$ cat src/rtl/cache_line_refill.sv
// Line-refill controller: fetches one cache line word by word from a 32-bit memory port.
// Optional one-entry line buffer enabled by defining CACHE_LINE_REFILL_LINEBUF_EN.
module cache_line_refill #(
   parameter  int unsigned NrWordsPerLine = 4,
   localparam int unsigned LineSize       = 32 * NrWordsPerLine
) (
   input  logic                clk_i,
   input  logic                rstn_i,
   input  logic                line_req_i,
   input  logic [31:0]         line_addr_i,
   output logic                line_valid_o,
   output logic [LineSize-1:0] line_data_o,
   output logic                word_req_o,
   output logic [31:0]         word_addr_o,
   input  logic                word_rvalid_i,
   input  logic [31:0]         word_rdata_i,
   output logic [1:0]          state_o
);

   localparam int unsigned OffBits = $clog2(LineSize / 8);
   localparam int unsigned KW      = $clog2(NrWordsPerLine);
   localparam logic [31:0] OffMask = 32'((64'd1 << OffBits) - 64'd1);

   typedef enum logic [1:0] {
      IDLE  = 2'd0,
      FETCH = 2'd1,
      DRAIN = 2'd2,
      DONE  = 2'd3
   } state_e;

   state_e                state_q;
   logic [KW-1:0]         k_q;
   logic [31:0]           line_q;
   logic [LineSize-1:0]   data_q;
   logic                  word_req_q;
   logic [31:0]           word_addr_q;

   logic [31:0]           req_line;
   logic                  mismatch;
   logic                  beat;
   logic                  last_word;

   assign req_line  = line_addr_i & ~OffMask;
   assign mismatch  = !line_req_i || (req_line != line_q);
   assign beat      = word_rvalid_i && word_req_q;
   assign last_word = &k_q;

`ifdef CACHE_LINE_REFILL_LINEBUF_EN
   logic                  buf_valid_q;
   logic [31:0]           buf_addr_q;
   logic [LineSize-1:0]   buf_data_q;
   logic                  buf_hit;

   assign buf_hit = buf_valid_q && (buf_addr_q == req_line);
`endif

   always_ff @(posedge clk_i or negedge rstn_i) begin
      if (!rstn_i) begin
         state_q     <= IDLE;
         k_q         <= '0;
         line_q      <= '0;
         data_q      <= '0;
         word_req_q  <= 1'b0;
         word_addr_q <= '0;
`ifdef CACHE_LINE_REFILL_LINEBUF_EN
         buf_valid_q <= 1'b0;
         buf_addr_q  <= '0;
         buf_data_q  <= '0;
`endif
      end else begin
         case (state_q)
            IDLE: begin
               if (line_req_i) begin
                  line_q <= req_line;
                  k_q    <= '0;
`ifdef CACHE_LINE_REFILL_LINEBUF_EN
                  if (buf_hit) begin
                     data_q  <= buf_data_q;
                     state_q <= DONE;
                  end else begin
                     state_q     <= FETCH;
                     word_req_q  <= 1'b1;
                     word_addr_q <= req_line;
                  end
`else
                  state_q     <= FETCH;
                  word_req_q  <= 1'b1;
                  word_addr_q <= req_line;
`endif
               end
            end
            FETCH: begin
               if (beat) begin
                  data_q[k_q*32 +: 32] <= word_rdata_i;
                  if (mismatch) begin
                     state_q    <= IDLE;
                     word_req_q <= 1'b0;
                  end else if (last_word) begin
                     state_q    <= DONE;
                     word_req_q <= 1'b0;
                  end else begin
                     k_q         <= k_q + 1'b1;
                     word_addr_q <= word_addr_q + 32'd4;
                  end
               end else if (mismatch) begin
                  // The outstanding word must still be consumed before going idle.
                  state_q <= DRAIN;
               end
            end
            DRAIN: begin
               if (beat) begin
                  state_q    <= IDLE;
                  word_req_q <= 1'b0;
               end
            end
            DONE: begin
               state_q <= IDLE;
`ifdef CACHE_LINE_REFILL_LINEBUF_EN
               if (!mismatch) begin
                  buf_valid_q <= 1'b1;
                  buf_addr_q  <= line_q;
                  buf_data_q  <= data_q;
               end
`endif
            end
            default: state_q <= IDLE;
         endcase
      end
   end

   // The delivery pulse is suppressed in the same cycle the cache withdraws or retargets.
   assign line_valid_o = (state_q == DONE) && !mismatch;
   assign line_data_o  = data_q;
   assign word_req_o   = word_req_q;
   assign word_addr_o  = word_addr_q;
   assign state_o      = state_q;

endmodule

$ cat config.mk
export PLATFORM = ihp-sg13g2
export DESIGN_NAME = cache_line_refill
export DESIGN_NICKNAME = d
export VERILOG_FILES = /design/src/rtl/cache_line_refill.sv
export SDC_FILE = /design/constraint.sdc
export NUM_CORES = 1
export LEC_CHECK = 0
export BUFFER_PORTS_ARGS = -buffer_cell sg13g2_buf_2
export CORE_ASPECT_RATIO = 0.8
export CORE_MARGIN = 24
export CORE_UTILIZATION = 54
export CTS_CLUSTER_DIAMETER = 40
export DETAILED_ROUTE_END_ITERATION = 16
export PLACE_DENSITY = 0.91
export REMOVE_ABC_BUFFERS = 1
export SYNTH_ARGS = -nofsm -noshare
export SYNTH_HDL_FRONTEND = slang
export SYNTH_SLANG_ARGS = --single-unit
$ cat constraint.sdc
create_clock -name clk_i -period 1.8 [get_ports clk_i]
set_input_delay 0.36 -clock clk_i [delete_from_list [all_inputs] [get_ports clk_i]]
set_output_delay 0.36 -clock clk_i [all_outputs]
set_load 0.005 [all_outputs]
=== Word-level counts from Yosys, hierarchy flattened ===
Index checks and enable logic that the tools add are counted.

* Reduce and logical (&&, ||, !) cells: 14
* Add/subtract/negate cells: 3
* Equal/unequal tests: 11
* Shift operators: 2
* Muxes and demuxes: 24

{| class="wikitable"
|+ Operators by type and width
! cell !! number
|-
| $bwmux 128 || 1
|-
| $mux 32 || 4
|-
| $shift 32x34->128 const A || 1
|-
| $shiftx 32x34->128 || 1
|-
| $pmux 32 s2 || 1
|-
| $neg 7->34 || 1
|-
| $add 32x3->32 const B || 1
|-
| $ne 28x28->1 || 1
|-
| $mux 2 || 10
|-
| $ne 2x2->1 const B || 5
|-
| $reduce_and 5->1 || 2
|-
| $pmux 2 s4 || 1
|-
| $ne 3x3->1 const B || 2
|-
| $reduce_and 2->1 || 3
|-
| $mux 1 || 5
|-
| $eq 2x2->1 const B || 2
|-
| $pmux 2 s2 || 1
|-
| $reduce_and 4->1 || 1
|-
| $pmux 1 s3 || 1
|-
| $reduce_bool 3->1 || 1
|-
| $add 2x1->2 const B || 1
|-
| $eq 2x1->1 const B || 1
|-
| $logic_and 1x1->1 || 2
|-
| $logic_not 1->1 || 2
|-
| other kinds (3) || 3
|}

* Bits of input ports: 68
* Output and inout port bits: 164
* Word-level logic and storage cells: 60
* Bits in registers: 193

=== Logic depth before layout (Yosys ltp) ===
* Word-level depth: 5
* Depth in mapped cells: 10
* Depth with buffers taken out: 6

=== Least setup slack after synthesis ===
Ideal clock, no wire load.

* Kind: in2out
* From: input port line_addr_i[25]
* To: output port line_valid_o
* Required time: 1.440 ns
* Stages: 7
* Arrival time: 1.104 ns
* Path buffers: 1
* Slack: 0.336 ns
* Path through: xnor2_1 > nand4_1 > nor4_1 > and2_1 > buf_1 > nand2_1 > nor2_1

* Word-level cells in the longest chain between the ends: 4

{| class="wikitable"
|+ RTL lines
! item !! RTL line !! text
|-
| start: declaration || 10 || <nowiki>input logic [31:0] line_addr_i,</nowiki>
|-
| $ne 28x28->1 || 44 || <nowiki>assign mismatch = !line_req_i || (req_line != line_q);</nowiki>
|-
| $logic_or 1x1->1 || 44 ||
|-
| $logic_not 1->1 || 132 || <nowiki>assign line_valid_o = (state_q == DONE) && !mismatch;</nowiki>
|-
| $logic_and 1x1->1 || 132 ||
|-
| end: declaration || 11 || <nowiki>output logic line_valid_o,</nowiki>
|}

Every way passes these cells.

=== Final worst setup path ===
* From: register line_q[5]
* To: output port line_valid_o

* Word-level cells in the longest chain between the ends: 4

{| class="wikitable"
|+ RTL lines
! item !! RTL line !! text
|-
| start: declaration || 33 || <nowiki>logic [31:0] line_q;</nowiki>
|-
| start signal: assignment || 74 || <nowiki>line_q <= req_line;</nowiki>
|-
| $ne 28x28->1 || 44 ||
|-
| $logic_or 1x1->1 || 44 ||
|-
| $logic_not 1->1 || 132 ||
|-
| $logic_and 1x1->1 || 132 ||
|}

Every way passes these cells.

==> flow_summary.toml <==
[status]
outcome = "complete, but fails checks"
violations = "max-fanout violations, negative setup slack"

[routing]
drt_iter0_drc = 388
metal3_length_mm = 15.11
avgViaCountPerCell = 6.541
metal2_length_mm = 20.79
num_vias = 6718
top_layer = "Metal4"
totalWireLength_mm = 37.09
wl_metal4_mm = 1.186
drc = 0
ant_nets = 0
drtPass1Iterations = 5
routedWlPerCell_um = 36.11

[cells_and_area]
drive_above_1_share = 0.3145
fin_util = 0.7050
final_cell_mix = "buf_2, dfrbpq_1, mux2_1"
final_nets = 1096
area_growth_pct = 26.92
antennaDiodeCount = 0
final_common_cell = "buf_2"

[global_routing]
grt_pass1_vias = 6937
track_usage = 0.1007
grt_max_degree = 17
grt_overflow_total = 0
antenna_found_initial = 0
grt_pass1_wl_mm = 53.58

[die]
io_pins = 232
core_um2 = 27810
die_w_um = 237.1
num_rows = 39
dieArea_um2 = 47240
dieHeight_um = 199.3
nWellTaps = 0
start_util = 0.5554

[hold_path]
worstHoldPathType = "in -> reg"

[clock_tree]
cts_inserted_buffers = 49
root_buffer = "buf_8"
postCtsHoldBufs = 0
cts_tree = "done"
clock-sinks = 191
htreeDepth = 5
cts_buffer_depth = 3
path_clk_slew_ns = 0.03
clk_latency_ns = 0.37

[timing]
grt_setup_unrepaired = "yes"
finalClockSkew_ns = 0.008335
fmax_mhz = 527.5
worst_slack_ns = -0.09576
drv_slew = 0
hold_viol = 0
setup_viol = 2
drv_fanout = 1
fin_crit_sh = 1.053
maxSlewHeadroom = 0.8329
tightestPinTransition_ns = 0.4189
period_needed_ns = 1.896

[power]
ir_worst_vdd_uv = 9873
power.total_mw = 14.60
power.density_nw_per_um2 = 744.7
p_leak_nw = 686.2

[worst_setup_path]
cp_data_arrival_time_ns = 1.54
end_kind = "primary output"
reg2reg_slack_ns = 0
setup.worst_path.start_class = "flip-flop"
worstPathMaxFanout = 2
worst-endpoint-required_ns = 1.44
critPathKind = "reg -> out"

[job]
maxCapViolations = 0

[synthesis]
synth-main-ff-cell = "dfrbpq_1"
yosysWarnings = 1
synth-seq-area-share = 0.6058
synth_cell_types = 33
ys_ff_latch = 191
synthCells = 684
synth_area_um2 = 15450
synth_area_per_cell_um2 = 22.58

[placement]
portBuffers = 225
gp_routability_congestion = 0.5568
dp_hpwl_mm = 28.64
dp_slack_ns = -0.009822
## repair_timing
| item | in CTS | in global routing |
|---|---|---|
| pin swaps | 4 | 9 |
| setup buffers | 6 | 4 |
| gates resized for setup | 6 | 14 |
| endpoints found under the setup margin | 1 | 32 |
| cloned | 0 | 0 |
## cell usage after synthesis (all sizes together), types with 12 or more instances
master	n	share of area
dfrbpq	191	0.61
mux2	156	0.18
o21ai	70	0.041
buf	43	0.029
inv	35	0.012
a22oi	28	0.020
xnor2	27	0.025
nand2	25	0.012
nand3	15	0.0088
nand4	14	0.0099
nor2	14	0.0068
or2	14	0.0083
a21o	12	0.010
## through the flow
stage / std cells / hold slack (ns) / area (µm²) / TNS (ns)
global route: 1027 / 0.1600 / 19600 / -1.883
floorplan: 642 / 0.2806 / 15010 / -178.16
CTS: 1025 / 0.1758 / 19480 / -0.05013
global placement: 969 / 0.2981 / 17900 / 0
finish: 1027 / 0.2042 / 19600 / -0.09906
detailed placement: 969 / 0.3070 / 17900 / -0.01657
## registers in the layout, indices dropped and copies added (netlist names)
signal and flops:
line_data_o 128, line_q 28, state_o 2, word_req_o 1, word_addr_o 30, k_q 2
## worst paths after layout
check                                      start          endpoint  depth (start not counted)
worst min register to register  line_data_o[120]  line_data_o[120]                          1
max in group asynchronous                 rstn_i   line_data_o[90]                          4
worst min-delay path            word_rdata_i[23]   line_data_o[87]                          2
min in group asynchronous                 rstn_i   line_data_o[55]                          1
worst max-delay path                   line_q[5]      line_valid_o                          7
worst max register to register         line_q[5]   word_addr_o[22]                         11
## metal layers
| layer | global-route usage | vias to the layer above |
|---|---|---|
| Metal4 | 0.001394 | 0 |
| Metal5 | 0 | - |
| Metal2 | 0.2642 | 3252 |
| Metal3 | 0.1495 | 214 |
| Metal1 | - | 3252 |
## where the power goes
group          total (mW)  internal, mW  switching (mW)
clock                3.94          2.64            1.30
sequential           7.75          7.23           0.520
combinational        2.90          1.48            1.42
total                14.6          11.4            3.25
## kinds of logic after synthesis
group / count (synthesis) / share of synthesized area
muxes: 156 / 0.1833
buffers and inverters: 78 / 0.04088
xor gates and xnor gates: 27 / 0.02537
other: 1 / 0.0004699
and+or+nand+nor: 117 / 0.07107
AOI/OAI and AO/OA: 114 / 0.07312
DFF: 191 / 0.6058
## critical path: stages, from the launching register on
cell and delay (ns):
dfrbpq_2 0.19, xnor2_1 0.15, nand4_1 0.21, nor4_2 0.24, and2_2 0.18, nand2_2 0.06, nor2_2 0.06, buf_2 0.08
## final cells by class
class	instances	area [µm²]
clock buffer	49	1504
clock inverter	1	5.443
fill	1132	8205
inverter	35	190.5
multi-input combinational	414	5483
sequential	191	9359
tie	2	14.52
timing repair buffer	335	3048
Note: power is estimated with default switching activity, not from simulation.
